`src/rtl/alu_drv_pkg.sv`:
```
// Shared definitions for the ALU command driver.
//   alu_op_e        : ALU opcode encoding (0 and 7 are illegal)
//   is_legal_op()   : true for opcodes the ALU accepts
//   alu_expected()  : reference result used by the optional result checker
//                     (ALU_DRV_CHECK_EN); computed at MODEL_W bits, callers
//                     keep the low DATA_W bits so any DATA_W <= MODEL_W works.
package alu_drv_pkg;

  localparam int unsigned OP_W    = 3;
  localparam int unsigned MODEL_W = 64;

  typedef enum logic [OP_W-1:0] {
    OP_ILL0 = 3'd0,
    OP_ADD  = 3'd1,
    OP_SUB  = 3'd2,
    OP_OR   = 3'd3,
    OP_AND  = 3'd4,
    OP_XOR  = 3'd5,
    OP_NOT  = 3'd6,
    OP_ILL7 = 3'd7
  } alu_op_e;

  function automatic logic is_legal_op(input logic [OP_W-1:0] op);
    return (op != OP_ILL0) && (op != OP_ILL7);
  endfunction

  function automatic logic [MODEL_W-1:0] alu_expected(input logic [OP_W-1:0] op,
                                                     input logic [MODEL_W-1:0] a,
                                                     input logic [MODEL_W-1:0] b);
    logic [MODEL_W-1:0] r;
    r = '0;
    case (op)
      OP_ADD:  r = a + b;
      OP_SUB:  r = a - b;
      OP_OR:   r = a | b;
      OP_AND:  r = a & b;
      OP_XOR:  r = a ^ b;
      OP_NOT:  r = ~a;
      default: r = '0;
    endcase
    return r;
  endfunction

endpackage

```
`src/rtl/alu_drv_fifo.sv`:
```
// Parameterised synchronous FIFO, async active-low reset of the pointers.
//   clk, rst_n       : clock, asynchronous active-low reset
//   i_push, i_data   : write strobe and data (ignored when full)
//   i_pop            : read strobe (ignored when empty)
//   o_data           : head entry (undefined when empty; caller gates it)
//   o_full, o_empty  : occupancy flags
// DEPTH must be a power of two >= 2.
module alu_drv_fifo #(
  parameter int unsigned WIDTH = 8,
  parameter int unsigned DEPTH = 4
) (
  input  logic             clk,
  input  logic             rst_n,
  input  logic             i_push,
  input  logic [WIDTH-1:0] i_data,
  input  logic             i_pop,
  output logic [WIDTH-1:0] o_data,
  output logic             o_full,
  output logic             o_empty
);

  localparam int unsigned AW = $clog2(DEPTH);

  logic [WIDTH-1:0] r_mem [DEPTH];
  logic [AW:0]      r_wr_ptr;
  logic [AW:0]      r_rd_ptr;
  logic             w_push;
  logic             w_pop;

  assign w_push  = i_push && !o_full;
  assign w_pop   = i_pop && !o_empty;
  // Extra pointer bit distinguishes full from empty when the indices match.
  assign o_empty = (r_wr_ptr == r_rd_ptr);
  assign o_full  = (r_wr_ptr[AW] != r_rd_ptr[AW]) &&
                   (r_wr_ptr[AW-1:0] == r_rd_ptr[AW-1:0]);
  assign o_data  = r_mem[r_rd_ptr[AW-1:0]];

  always_ff @(posedge clk or negedge rst_n) begin
    if (!rst_n) begin
      r_wr_ptr <= '0;
      r_rd_ptr <= '0;
    end else begin
      if (w_push) r_wr_ptr <= r_wr_ptr + 1'b1;
      if (w_pop)  r_rd_ptr <= r_rd_ptr + 1'b1;
    end
  end

  always_ff @(posedge clk) begin
    if (w_push) r_mem[r_wr_ptr[AW-1:0]] <= i_data;
  end

endmodule

```
`src/rtl/alu_cmd_driver.sv`:
```
// Initiator for the ALU interface: buffers tagged commands, issues at most
// one ALU operation per cycle under a response-FIFO credit limit, captures
// each result one cycle after issue and returns responses in order.
//   clk, reset                      : clock, asynchronous active-low reset
//   cmd_valid/ready/opcode/a/b      : command stream in
//   alu_vld/opcode/a/b              : registered drive to the ALU
//   alu_out, alu_opvld              : ALU result (latency 1); opVld is unused
//   rsp_valid/ready/data/tag/err/mismatch : response stream out
// Optional macro ALU_DRV_CHECK_EN: compare each captured result against an
// internal model and flag rsp_mismatch; otherwise rsp_mismatch is 0.
module alu_cmd_driver
  import alu_drv_pkg::*;
#(
  parameter int unsigned DATA_W    = 16,
  parameter int unsigned CMD_DEPTH = 4,
  parameter int unsigned RSP_DEPTH = 4,
  parameter int unsigned TAG_W     = 4
) (
  input  logic              clk,
  input  logic              reset,
  input  logic              cmd_valid,
  output logic              cmd_ready,
  input  logic [2:0]        cmd_opcode,
  input  logic [DATA_W-1:0] cmd_a,
  input  logic [DATA_W-1:0] cmd_b,
  output logic              alu_vld,
  output logic [2:0]        alu_opcode,
  output logic [DATA_W-1:0] alu_a,
  output logic [DATA_W-1:0] alu_b,
  input  logic [DATA_W-1:0] alu_out,
  input  logic              alu_opvld,
  output logic              rsp_valid,
  input  logic              rsp_ready,
  output logic [DATA_W-1:0] rsp_data,
  output logic [TAG_W-1:0]  rsp_tag,
  output logic              rsp_err,
  output logic              rsp_mismatch
);

  typedef struct packed {
    logic [2:0]        opcode;
    logic [DATA_W-1:0] a;
    logic [DATA_W-1:0] b;
    logic [TAG_W-1:0]  tag;
  } cmd_t;

  typedef struct packed {
    logic [DATA_W-1:0] data;
    logic [TAG_W-1:0]  tag;
    logic              err;
    logic              mismatch;
  } rsp_t;

  localparam int unsigned CMD_W = $bits(cmd_t);
  localparam int unsigned RSP_W = $bits(rsp_t);
  localparam int unsigned CRD_W = $clog2(RSP_DEPTH + 1);

  cmd_t             w_cmd_in, w_cmd_head;
  rsp_t             w_rsp_in, w_rsp_head, w_rsp_out;
  logic             w_cmd_full, w_cmd_empty, w_rsp_full, w_rsp_empty;
  logic             w_accept, w_issue, w_head_legal, w_rsp_push, w_rsp_pop;
  logic [TAG_W-1:0] r_tag;
  logic [CRD_W-1:0] r_credits;
  logic             r_alu_vld;
  logic [2:0]       r_alu_opcode;
  logic [DATA_W-1:0] r_alu_a, r_alu_b;
  logic             r_p1_vld, r_p1_err, r_p2_vld, r_p2_err;
  logic [TAG_W-1:0] r_p1_tag, r_p2_tag;
  // opVld is sticky, so it carries no per-result timing; capture relies on
  // the fixed one-cycle ALU latency instead.
  logic             w_unused_opvld;

  assign w_unused_opvld = alu_opvld;

  assign cmd_ready    = !w_cmd_full;
  assign w_accept     = cmd_valid && !w_cmd_full;
  assign w_cmd_in     = '{opcode: cmd_opcode, a: cmd_a, b: cmd_b, tag: r_tag};
  assign w_head_legal = is_legal_op(w_cmd_head.opcode);
  assign w_issue      = !w_cmd_empty && (r_credits != '0);

  alu_drv_fifo #(.WIDTH(CMD_W), .DEPTH(CMD_DEPTH)) u_cmd_fifo (
    .clk     (clk),
    .rst_n   (reset),
    .i_push  (w_accept),
    .i_data  (w_cmd_in),
    .i_pop   (w_issue),
    .o_data  (w_cmd_head),
    .o_full  (w_cmd_full),
    .o_empty (w_cmd_empty)
  );

`ifdef ALU_DRV_CHECK_EN
  logic [MODEL_W-1:0] w_exp_full;
  logic [DATA_W-1:0]  r_p1_exp, r_p2_exp;

  assign w_exp_full = alu_expected(w_cmd_head.opcode, MODEL_W'(w_cmd_head.a),
                                   MODEL_W'(w_cmd_head.b));

  always_ff @(posedge clk or negedge reset) begin
    if (!reset) begin
      r_p1_exp <= '0;
      r_p2_exp <= '0;
    end else begin
      r_p1_exp <= w_exp_full[DATA_W-1:0];
      r_p2_exp <= r_p1_exp;
    end
  end

  assign w_rsp_in.mismatch = !r_p2_err && (alu_out != r_p2_exp);
`else
  assign w_rsp_in.mismatch = 1'b0;
`endif

  // Stage 1 lines up with alu_vld, stage 2 with the registered alu_out.
  assign w_rsp_in.data = r_p2_err ? '0 : alu_out;
  assign w_rsp_in.tag  = r_p2_tag;
  assign w_rsp_in.err  = r_p2_err;
  assign w_rsp_push    = r_p2_vld && !w_rsp_full;
  assign w_rsp_pop     = !w_rsp_empty && rsp_ready;

  alu_drv_fifo #(.WIDTH(RSP_W), .DEPTH(RSP_DEPTH)) u_rsp_fifo (
    .clk     (clk),
    .rst_n   (reset),
    .i_push  (w_rsp_push),
    .i_data  (w_rsp_in),
    .i_pop   (w_rsp_pop),
    .o_data  (w_rsp_head),
    .o_full  (w_rsp_full),
    .o_empty (w_rsp_empty)
  );

  always_ff @(posedge clk or negedge reset) begin
    if (!reset) begin
      r_tag        <= '0;
      r_credits    <= CRD_W'(RSP_DEPTH);
      r_alu_vld    <= 1'b0;
      r_alu_opcode <= '0;
      r_alu_a      <= '0;
      r_alu_b      <= '0;
      r_p1_vld     <= 1'b0;
      r_p1_err     <= 1'b0;
      r_p1_tag     <= '0;
      r_p2_vld     <= 1'b0;
      r_p2_err     <= 1'b0;
      r_p2_tag     <= '0;
    end else begin
      if (w_accept) r_tag <= r_tag + 1'b1;
      case ({w_issue, w_rsp_pop})
        2'b10:   r_credits <= r_credits - 1'b1;
        2'b01:   r_credits <= r_credits + 1'b1;
        default: r_credits <= r_credits;
      endcase
      r_alu_vld <= w_issue && w_head_legal;
      if (w_issue && w_head_legal) begin
        r_alu_opcode <= w_cmd_head.opcode;
        r_alu_a      <= w_cmd_head.a;
        r_alu_b      <= w_cmd_head.b;
      end
      r_p1_vld <= w_issue;
      r_p1_err <= !w_head_legal;
      r_p1_tag <= w_cmd_head.tag;
      r_p2_vld <= r_p1_vld;
      r_p2_err <= r_p1_err;
      r_p2_tag <= r_p1_tag;
    end
  end

  assign alu_vld    = r_alu_vld;
  assign alu_opcode = r_alu_opcode;
  assign alu_a      = r_alu_a;
  assign alu_b      = r_alu_b;

  assign w_rsp_out    = w_rsp_empty ? '0 : w_rsp_head;
  assign rsp_valid    = !w_rsp_empty;
  assign rsp_data     = w_rsp_out.data;
  assign rsp_tag      = w_rsp_out.tag;
  assign rsp_err      = w_rsp_out.err;
  assign rsp_mismatch = w_rsp_out.mismatch;

endmodule

```
`config.mk`:
```
export PLATFORM = asap7
export DESIGN_NAME = alu_cmd_driver
export DESIGN_NICKNAME = d
export VERILOG_FILES = /design/src/rtl/alu_drv_pkg.sv /design/src/rtl/alu_drv_fifo.sv /design/src/rtl/alu_cmd_driver.sv
export SDC_FILE = /design/constraint.sdc
export NUM_CORES = 1
export LEC_CHECK = 0
export ABC_CLOCK_PERIOD_IN_PS = 515
export BUFFER_PORTS_ARGS = -buffer_cell BUFx2_ASAP7_75t_R
export CAP_MARGIN = 40
export CORE_MARGIN = 1
export CORE_UTILIZATION = 60
export CORNER = TC
export DETAILED_ROUTE_END_ITERATION = 7
export GPL_TIMING_DRIVEN = 0
export PLACE_DENSITY = 0.81
export SYNTH_ARGS = -nofsm -noshare
export SYNTH_HDL_FRONTEND = slang
export SYNTH_HIERARCHICAL = 1
export SYNTH_MINIMUM_KEEP_SIZE = 0
export SYNTH_SLANG_ARGS = --single-unit
```
`constraint.sdc`:
```
# times in ps, capacitances in fF
create_clock -name clk -period 515 [get_ports clk]
set_input_delay 77.25 -clock clk [delete_from_list [all_inputs] [get_ports clk]]
set_output_delay 77.25 -clock clk [all_outputs]
set_load 2 [all_outputs]
```
Yosys cells after proc, flatten, opt, wreduce, memory -nomap -nowiden:

Memory sizes are Yosys's and may differ from the RTL's.
Index checks and enable logic that the tools add are counted.

* flip-flop bits (word level): 67
* memory bits (writable): 240
* memories: 2
* input port bits: 56

Memory list
* u_cmd_fifo.r_mem: words 4, bits a word 39, rd ports 1, clocked after memory_dff 0, write ports 1, RTL line alu_drv_fifo.sv:24 `logic [WIDTH-1:0] r_mem [DEPTH];`
* u_rsp_fifo.r_mem: words 4, bits a word 21, rd ports 1, clocked after memory_dff 0, write ports 1, RTL line alu_drv_fifo.sv:24

* add/subtract/negate cells: 7
* reductions and logical operators: 20
* multiplexer cells: 7
* eq/ne operators: 9

Operator list (number)
* 22-bit 2-to-1 mux: 1
* 16-bit 2-to-1 mux: 1
* 3-bit by 1-bit adder with 3-bit output, second input constant: 5
* 1-bit logical AND: 12
* 3-bit equality test: 2
* 3-bit one-hot mux with 2 select lines: 1
* 3-bit nonzero test: 2
* 1-bit zero test: 5
* 4-bit by 1-bit adder with 4-bit output, second input constant: 1
* 2-bit equality test: 2
* 1-bit 2-to-1 mux: 4
* 3-bit != test, second input constant: 1
* 3-bit by 1-bit subtractor with 3-bit output, second input constant: 1
* 2-bit by 1-bit equality test with 1-bit output, second input constant: 1
* 2-bit equality test, second input constant: 1
* 1-bit != test: 2
* 2-bit nonzero test: 1

Logic depth before layout (Yosys ltp):

Gate-level depths: netlist of the first run.

* word-level depth: 7
* gate-level depth with buffers: 12
* mapped depth without buffers: 9

Cells and area by module:

Netlist of the first run, hierarchy kept.

Modules (own cells, without submodules)
* alu_drv_fifo at u_cmd_fifo: cells an instance 893, sequential area each 47.764 um2, area each 109.219 um2, instances 1
* alu_drv_fifo at u_rsp_fifo: cells an instance 522, sequential area each 27.935 um2, area each 64.925 um2, instances 1
* alu_cmd_driver: cells an instance 263, sequential area each 20.849 um2, area each 38.287 um2, instances 1

Worst setup path after synthesis of the first run:

Ideal clock, no wire load.

* path type: reg-to-reg
* start: register u_cmd_fifo.r_rd_ptr[1]
* end: register r_alu_a[0], in the netlist alu_a[0]
* path buffers: 5
* arrival: 368.9 ps
* stages on the path, launching flop included: 13
* library setup time: 18.8 ps
* clock period less this slack: 387.7 ps
* setup slack: 127.3 ps
* cell sequence: DFFASRHQNx1 BUFx4f BUFx2 BUFx2 NAND2x1 OA21x2 AO21x1 NOR3x1 OR4x1 BUFx6f INVx4 BUFx3 AO21x2

RTL lines
* start, declared: RTL line alu_drv_fifo.sv:26 `logic [AW:0] r_rd_ptr;`
* start signal, assigned: RTL line alu_drv_fifo.sv:44 `if (w_pop) r_rd_ptr <= r_rd_ptr + 1'b1;`
* end signal, assigned: RTL line alu_cmd_driver.sv:156 `r_alu_a <= w_cmd_head.a;`
* end, declared: RTL line alu_cmd_driver.sv:66 `logic [DATA_W-1:0] r_alu_a, r_alu_b;`

Worst setup path after layout of the first run:

* start: register u_rsp_fifo.r_wr_ptr[0]
* end: output rsp_tag[3]

* word-level cells in the longest chain between the ends: 2

Ends and longest elaborated chain
* start, declared: RTL line alu_drv_fifo.sv:25 `logic [AW:0] r_wr_ptr;`
* start signal, assigned: RTL line alu_drv_fifo.sv:43 `if (w_push) r_wr_ptr <= r_wr_ptr + 1'b1;`
* 3-bit equality test: RTL line alu_drv_fifo.sv:33 `assign o_empty = (r_wr_ptr == r_rd_ptr);`
* named net w_rsp_empty: RTL line alu_cmd_driver.sv:60 `logic w_cmd_full, w_cmd_empty, w_rsp_full, w_rsp_empty;`
* 22-bit 2-to-1 mux: RTL line alu_cmd_driver.sv:173 `assign w_rsp_out = w_rsp_empty ? '0 : w_rsp_head;`
* end, declared: RTL line alu_cmd_driver.sv:35 `output logic [TAG_W-1:0] rsp_tag,`

The timed path passes the listed nets, and every way through them passes these cells.

==> results_dict.tcl, run 1 <==
set metrics [dict create \
    status "finished, final reports clean" \
    numCtsBuffers 38 \
    hpwl_um 3150 \
    synth_area_um2 212 \
    max_stage_delay_ps 84 \
    path_delay_family "buffers and inverters" \
    max_freq_ghz 2.13 \
    antenna_cells 0 \
    hold_path_class "in -> reg" \
    antenna_left 0 \
    hold_path_depth 2 \
    setup_viol 0 \
    fin_area_um2 238 \
    drt-initial-drc-count 421 \
    fin_cells 2069 \
    finalSetupTns_ps 0 \
    path_max_fanout 10 \
    final_nets 1958 \
    io_buffer_count 114 \
    multi_input_area_um2 93.9 \
    numPlacedInstances 1999 \
    drc_errors 0 \
    ys_seq_area_frac 0.454 \
    tightest_slew_ps 107 \
    ys_warn_count 34 \
    ys.flop_type "DFFHQNx1" \
    drive_gt1_frac 0.329 \
    critPathCaptureType "output pin" \
    slowest_stage "DFFASRHQNx1" \
    crit_cells 7 \
    final_cell_mix "INVx1 (253), AO21x1 (248), DFFHQNx1 (244)" \
    track_usage 0.122 \
    worst-path-buf-inv 3 \
    syn2layout_area_growth_pct 12.1 \
    post_drt_wl_per_cell_um 2.13 \
    wl_m3_um 2290 \
    hold_violations 0 \
    cts_buffer_depth 3 \
    crit_path_cell_trace "XOR2x1 -> OR2x2 -> NOR2x1 -> INVx1 -> BUFx2 -> AND2x2 -> BUFx2" \
    fin_crit_sh 0.913 \
    initial_core_util 0.609 \
    postSynthRegisterBits 311 \
    cts.sink_count 311 \
    yosysTopAreaCellShare 0.335 \
    fillers 1876 \
    synth-async-reset-ratio 0.215 \
    post-route-min-period_ps 470 \
    htreeDepth 2 \
    grt_pass1_vias 13500 \
    critPathLaunchType "flop" \
    via_count 14700 \
    path_class "reg -> out" \
    synth_area_leaders "DFFHQNx1 (33%), DFFASRHQNx1 (12%), AO21x1 (10%)" \
    grt_pass1_wl_um 6870 \
    fin_skew_ps 7.76 \
    synth.avg_cell_area_um2 0.127 \
    path_clk_slew_ps 17 \
    cts_tree "built" \
    final_common_cell "INVx1" \
    crit_top_cell "BUFx2" \
    seq_area_um2 96.5 \
    die-area_um2 433 \
    slew_headroom 0.666 \
    io_pins 116 \
    drv_cap 0 \
    grt_max_degree 33 \
    clk_latency_ps 96 \
    cts_setup_buffers 0 \
    drt_wl_total_um 4410 \
    fin_util 0.682 \
    yosys.area.top_type "DFFHQNx1" \
    place_area_um2 228 \
    grt-ovfl-total 0 \
    crit_arrival_ps 393 \
    cp.required_ps 438 \
    synth_cells 1678 \
    dieHeight_um 20.8 \
    die_w_um 20.8 \
    slew_viol_final 0 \
    worstRegToRegCells 12 \
    core_area_um2 349 \
    rsz0062_at_grt "false" \
    cts_root_buf "BUFx4" \
    dr_wl_m4_um 474 \
    via_per_inst 7.11 \
    drtPass1Iterations 4 \
    place.gp.congestion 0.567 \
    rows 69 \
    wirelength_m2_um 1540 \
    ys_types 35 \
]
[flip-flops by register name (all words and copies together) (netlist names), 3 cells and up]
register             count
r_credits                3
alu_a                   16
alu_opcode               3
alu_b                   16
u_rsp_fifo/r_wr_ptr      3
u_cmd_fifo/r_mem       156
r_tag                    4
r_p1_tag                 4
u_rsp_fifo/r_rd_ptr      3
r_p2_tag                 4
u_cmd_fifo/r_wr_ptr      3
u_rsp_fifo/r_mem        88
u_cmd_fifo/r_rd_ptr      3
[cells in the mapped netlist, types with 2 or more instances]
cell and count:
XNOR2x2 17, BUFx3 24, NAND2x2 3, BUFx2 72, DFFASRHQNx1 67, OA21x2 68, XOR2x2 3, DFFHQNx1 244
BUFx12f 3, AO21x2 84, OR2x2 8, BUFx4f 2, AND3x1 127, NAND2x1 126, AO21x1 248, AND2x2 75
NOR2x1 134, TIEHIx1 3, AND4x1 4, OR3x1 3, XOR2x1 3, OA211x2 70, OA31x2 2, AOI21x1 10
BUFx6f 16, INVx1 253
[metrics by stage]
stage | hold WS [ps] | setup WS (ps)
6_report | 6.22 | 44.8
5_1_grt | 0.193 | 26.5
4_1_cts | 3.18 | 45.3
3_5_place_dp | 47.4 | 75.6
3_3_place_gp | 46.8 | 79.3
2_1_floorplan | 46.6 | 127
[logic make-up after synthesis]
logic type,share of synthesized area
flip-flops,0.454
buffers and inverters,0.103
other,0.000824
AO/OA/AOI/OAI,0.223
XOR/XNOR,0.0176
AND/OR/NAND/NOR,0.201
[cell type report]
type                            count  share of cell area
Sequential cell                   311               0.405
Multi-Input combinational cell    992               0.394
Inverter                          254              0.0468
Buffer                            117              0.0449
Clock buffer                       66              0.0403
Timing Repair Buffer              117              0.0376
Tap cell                          138              0.0169
Tie cell                           71              0.0130
Clock inverter                      3            0.000918
[timing repair]
action                                 in CTS  in global routing
gates resized for setup                     0                  0
hold buffers                                1                  0
endpoints found under the hold margin      16                  0
[worst register-to-register path: stages, from the launching register on]
cell and delay [ps]:
DFFASRHQNx1 58, BUFx4f 28, BUFx2 35, BUFx2 47
NAND2x1 26, OA21x2 24, AO21x1 37, NOR3x1 24
OR4x1 45, BUFx6f 28, INVx4 19, BUFx3 31
AO21x2 27
[path summary, 6_finish.rpt]
check | from | endpoint | slack, ps
hold reg to reg | r_p1_vld | r_p2_vld | 41
max in group asynchronous | reset | alu_b[7] | 395
setup / recovery | u_rsp_fifo/r_wr_ptr[0] | rsp_tag[3] | 45
min in group asynchronous | reset | alu_a[14] | 8
hold / removal | cmd_a[13] | u_cmd_fifo/r_mem[0][33] | 6
setup reg to reg | u_cmd_fifo/r_rd_ptr[1] | alu_a[3] | 63
[metal layers]
layer,track usage,vias up,share of wire
M1,-,5766,-
M2,0.275,7899,0.35
M3,0.270,935,0.52
M4,0.0234,117,0.11
M5,0.0226,2,0.024
M6,0,0,0.00023
M7,0,-,0
Power of run 1 is left out: the tool's default activity adds up to more than one toggle a clock period on the data nets, which glitch-free logic cannot reach.
==> run 2: changes to the inputs <==
==> constraint.sdc (replaced) <==
# times in ps, capacitances in fF
create_clock -name clk -period 515 [get_ports clk]
set_input_delay 51.5 -clock clk [delete_from_list [all_inputs] [get_ports clk]]
set_output_delay 51.5 -clock clk [all_outputs]
set_load 2 [all_outputs]
==> run 2 against run 1 <==
Sequential share of layout area fell by 1.1 points. Non-clock buffer count rose by 88. Clock skew fell by 0.061 ps.
==> results_dict.tcl, run 2 (same netlist as run 1, synthesis figures left out) <==
set metrics [dict create \
    status "finished, final reports clean" \
    htreeDepth 2 \
    final_common_cell "BUFx2" \
    tightest_slew_ps 92.0 \
    drtPass1Iterations 4 \
    cts_tree "built" \
    slew_viol_final 0 \
    critPathCapture "alu_a[3]" \
    numPlacedInstances 1999 \
    r2r-start "u_cmd_fifo/r_rd_ptr[1]" \
    holdBufCountCts 78 \
    final_nets 2046 \
    hold_violations 0 \
    max_stage_delay_ps 58 \
    die-area_um2 433 \
    cts_setup_buffers 0 \
    io_pins 116 \
    drc_errors 0 \
    rsz0062_at_grt "false" \
    worstRegToRegCells 12 \
    numCtsBuffers 38 \
    setup_viol 0 \
    critPathLaunchType "flop" \
    cts_root_buf "BUFx4" \
    drv_cap 0 \
    post_drt_wl_per_cell_um 2.11 \
    crit_top_cell "BUFx2" \
    hold_path_class "in -> reg" \
    crit_path_cell_trace "BUFx4f -> BUFx2 -> BUFx2 -> NAND2x1 -> OA21x2 -> AO21x1 -> NOR3x1 -> OR4x1 -> BUFx6f -> INVx4 -> BUFx3 -> AO21x2" \
    antenna_left 0 \
    rr_endpoint "alu_a[3]" \
    grt-ovfl-total 0 \
    drt_wl_total_um 4560 \
    drive_gt1_frac 0.358 \
    cp.required_ps 589 \
    finalSetupTns_ps 0 \
    via_count 15100 \
    crit_arrival_ps 527 \
    cts.sink_count 311 \
    rows 69 \
    cp-startpoint "u_cmd_fifo/r_rd_ptr[1]" \
    io_buffer_count 114 \
    cts_buffer_depth 3 \
    clk_latency_ps 96 \
    dieHeight_um 20.8 \
    die_w_um 20.8 \
    core_area_um2 349 \
    fin_cells 2157 \
    path_clk_slew_ps 15 \
    post-route-min-period_ps 453 \
    r2r_setup_slack_ps 62 \
    cts_resized 0 \
    grt_pass1_wl_um 7090 \
    final_cell_mix "BUFx2 (284), INVx1 (253), AO21x1 (248)" \
    grt_pass1_vias 13900 \
    slew_headroom 0.712 \
    drt-initial-drc-count 400 \
    slowest_stage "DFFASRHQNx1" \
    fin_util 0.701 \
    initial_core_util 0.609 \
    grt_max_degree 33 \
    critPathCaptureType "flop" \
    path_class "reg -> reg" \
    syn2layout_area_growth_pct 15.1 \
    fin_crit_sh 0.879 \
    place.gp.congestion 0.567 \
    antenna_cells 0 \
    path_max_fanout 10 \
    hpwl_um 3150 \
    fin_skew_ps 7.70 \
    max_freq_ghz 2.21 \
    largest_reg_flops 156 \
    track_usage 0.126 \
    via_per_inst 7.00 \
]
-- run 2: metal layers --
layer | GRT usage | vias up | wire (µm)
M4 | 0.0232 | 112 | 520
M5 | 0.0220 | 0 | 99
M6 | 0 | 0 | 0
M2 | 0.282 | 8057 | 1550
M3 | 0.282 | 988 | 2390
M1 | - | 5942 | -
M7 | 0 | - | 0
-- run 2: worst min-delay path by stage --
stage,startpoint,end,slack (ps),cells past startpoint
finish,alu_out[3],u_rsp_fifo/r_mem[3][9],4,3
global route,cmd_a[2],u_cmd_fifo/r_mem[3][22],0.02,3
CTS,alu_out[8],u_rsp_fifo/r_mem[3][14],0.1,3
detailed placement,r_p1_err,r_p2_err,47,1
global placement,r_p1_vld,r_p2_vld,47,1
floorplan,reset,r_credits[2],25,0
-- run 2: final cells by class --
| cell class | count | area (µm²) |
|---|---|---|
| Fill cell | 1826 | 105 |
| Sequential cell | 311 | 96.5 |
| Multi-Input combinational cell | 992 | 93.9 |
| Timing Repair Buffer | 205 | 15.4 |
| Inverter | 254 | 11.2 |
| Buffer | 117 | 10.7 |
| Clock buffer | 66 | 9.59 |
| Tap cell | 138 | 4.02 |
| Tie cell | 71 | 3.11 |
| Clock inverter | 3 | 0.219 |
-- run 2: through the flow --
step | setup WS, ps | instance area (µm²) | hold slack (ps)
2_1_floorplan | 127 | 215 | 24.8
3_3_place_gp | 79.3 | 228 | 46.8
3_5_place_dp | 75.6 | 228 | 47.4
4_1_cts | 67.6 | 244 | 0.125
5_1_grt | 51.2 | 245 | 0.0191
6_report | 62.1 | 245 | 3.71
-- run 2: worst max-delay path, delay by kind of cell (launching register included) --
kind,cells,cell delay [ps]
and+or+nand+nor,3,91
DFF,1,58
AOI/OAI and AO/OA,3,88
buffers and inverters,6,182
Power of run 2 is left out for the same reason.
==> run 3: changes to the inputs <==
--- a/config.mk
+++ b/config.mk
@@ -8,8 +8,9 @@
 export ABC_CLOCK_PERIOD_IN_PS = 515
 export BUFFER_PORTS_ARGS = -buffer_cell BUFx2_ASAP7_75t_R
 export CAP_MARGIN = 40
-export CORE_MARGIN = 1
-export CORE_UTILIZATION = 60
+export CELL_PAD_IN_SITES_DETAIL_PLACEMENT = 2
+export CELL_PAD_IN_SITES_GLOBAL_PLACEMENT = 2
+export CORE_UTILIZATION = 40
 export CORNER = TC
 export DETAILED_ROUTE_END_ITERATION = 7
 export GPL_TIMING_DRIVEN = 0
==> run 3 against run 2 <==
Via count shrank 1.3%. Count of clock-buffer cells in the layout is 36 lower. Non-clock buffer count down 31. Sequential share of layout area up 0.43 points. Critical path type unchanged. Critical endpoint is now alu_a[9].
==> results_dict.tcl, run 3 (same netlist as run 1, synthesis figures left out) <==
set metrics [dict create \
    status "finished, final reports clean" \
    grt_pass1_vias 15100 \
    max_freq_ghz 2.14 \
    dp_worst_setup_slack_ps 60.3 \
    drc_errors 0 \
    fin_ws_ps 48.0 \
    tightest_slew_ps 105 \
    fillers 3440 \
    drive_gt1_frac 0.336 \
    antenna_cells 0 \
    hp-start "cmd_a[7]" \
    path_max_fanout 10 \
    worstRegToRegCells 12 \
    r2r_setup_slack_ps 48 \
    slew_viol_final 0 \
    dr_wl_m4_um 300 \
    crit_path_cell_trace "BUFx4f -> BUFx2 -> BUFx2 -> NAND2x1 -> OA21x2 -> AO21x1 -> NOR3x1 -> OR4x1 -> BUFx6f -> INVx4 -> BUFx3 -> AO21x2" \
    wirelength_m2_um 2110 \
    final_cell_mix "INVx1 (253), AO21x1 (248), BUFx2 (246)" \
    wl_m3_um 2860 \
    drv_cap 0 \
    core_area_um2 528 \
    largest_reg_flops 156 \
    grt-ovfl-total 0 \
    dieHeight_um 25.0 \
    final_common_cell "INVx1" \
    die-area_um2 627 \
    finalSetupTns_ps 0 \
    hold_path_depth 3 \
    fin_cells 2123 \
    drtPass1Iterations 4 \
    rr_endpoint "alu_a[9]" \
    hold-worst-slack_ps 3.19 \
    r2r-start "u_cmd_fifo/r_rd_ptr[1]" \
    hold_end "u_cmd_fifo/r_mem[0][27]" \
    slowest_stage "DFFASRHQNx1" \
    die_w_um 25.0 \
    htreeDepth 1 \
    place.gp.congestion 0.542 \
    numCtsBuffers 19 \
    fin_crit_sh 0.907 \
    hold_violations 0 \
    track_usage 0.104 \
    path_clk_slew_ps 18 \
    crit_top_cell "BUFx2" \
    slew_headroom 0.670 \
    initial_core_util 0.402 \
    hold_path_class "in -> reg" \
    cts_tree "built" \
    critPathCaptureType "flop" \
    grt_max_degree 26 \
    cts_root_buf "BUFx8" \
    hpwl_um 3760 \
    rows 85 \
    fin_skew_ps 9.48 \
    max_stage_delay_ps 59 \
    cp.required_ps 583 \
    cts_buffer_depth 3 \
    via_count 14900 \
    post_drt_wl_per_cell_um 2.54 \
    path_class "reg -> reg" \
    cts.sink_count 311 \
    antenna_left 0 \
    numPlacedInstances 2031 \
    via_per_inst 7.02 \
    post-route-min-period_ps 467 \
    grt_pass1_wl_um 8240 \
    setup_viol 0 \
    critPathLaunchType "flop" \
    io_buffer_count 114 \
    crit_arrival_ps 535 \
    drt-initial-drc-count 211 \
    drt_wl_total_um 5390 \
    syn2layout_area_growth_pct 13.9 \
    clk_latency_ps 91 \
    final_nets 1996 \
    rsz0062_at_grt "false" \
    io_pins 116 \
]
## run 3: changes by cell type in the layout (fill, tap and decap cells not counted)
cell     delta
BUFx2      -38
BUFx4       -5
BUFx8      -31
BUFx16f    +17
BUFx10      -1
BUFx12f     -1
BUFx4f     -11
INVx8       +1
BUFx24      +3
## run 3: per-layer routing
layer,track usage,part of all wire,up-vias
M1,-,-,5827
M2,0.227,0.39,8469
M3,0.240,0.53,509
M4,0.0163,0.056,97
M5,0.0168,0.021,0
M6,0,0,0
M7,0,0,-
## run 3: critical path: cells and delay by family (launching register included)
kind	cells	cell delay (ps)
AOI/OAI and AO/OA	3	85
buffers and inverters	6	190
DFF	1	59
and+or+nand+nor	3	90
## run 3: final cells by class
class / count / area [µm²] / area share
buffer: 117 / 10.7 / 0.0442
tap: 170 / 4.96 / 0.0205
tie: 71 / 3.11 / 0.0128
inverter: 254 / 11.2 / 0.0461
timing repair buffer: 174 / 13.2 / 0.0545
clock buffer: 30 / 8.11 / 0.0335
multi-input combinational: 992 / 93.9 / 0.388
sequential: 311 / 96.5 / 0.399
clock inverter: 4 / 0.365 / 0.00151
## run 3: worst max path at each step
stage / from / endpoint / slack (ps) / cells past startpoint
3_5_place_dp: u_cmd_fifo/r_rd_ptr[1] / alu_a[8] / 60 / 12
6_report: u_cmd_fifo/r_rd_ptr[1] / alu_a[9] / 48 / 12
3_3_place_gp: u_cmd_fifo/r_rd_ptr[1] / alu_a[8] / 65 / 12
2_1_floorplan: u_cmd_fifo/r_rd_ptr[1] / alu_a[0] / 127 / 12
5_1_grt: u_cmd_fifo/r_rd_ptr[1] / alu_a[8] / 33 / 12
4_1_cts: u_cmd_fifo/r_rd_ptr[1] / alu_a[7] / 47 / 12
## run 3: stage by stage
stage,area (µm²),util
after floorplan,215,-
after global placement,229,0.433
after detailed placement,229,0.434
after CTS,242,0.458
after global routing,242,0.458
final,242,0.458
## run 3: timing repair
action,4_1_cts,5_1_grt
endpoints found under the hold margin,151,5
gates resized for setup,0,0
hold buffers,54,4
setup buffers,0,0
Power of run 3 is left out for the same reason.
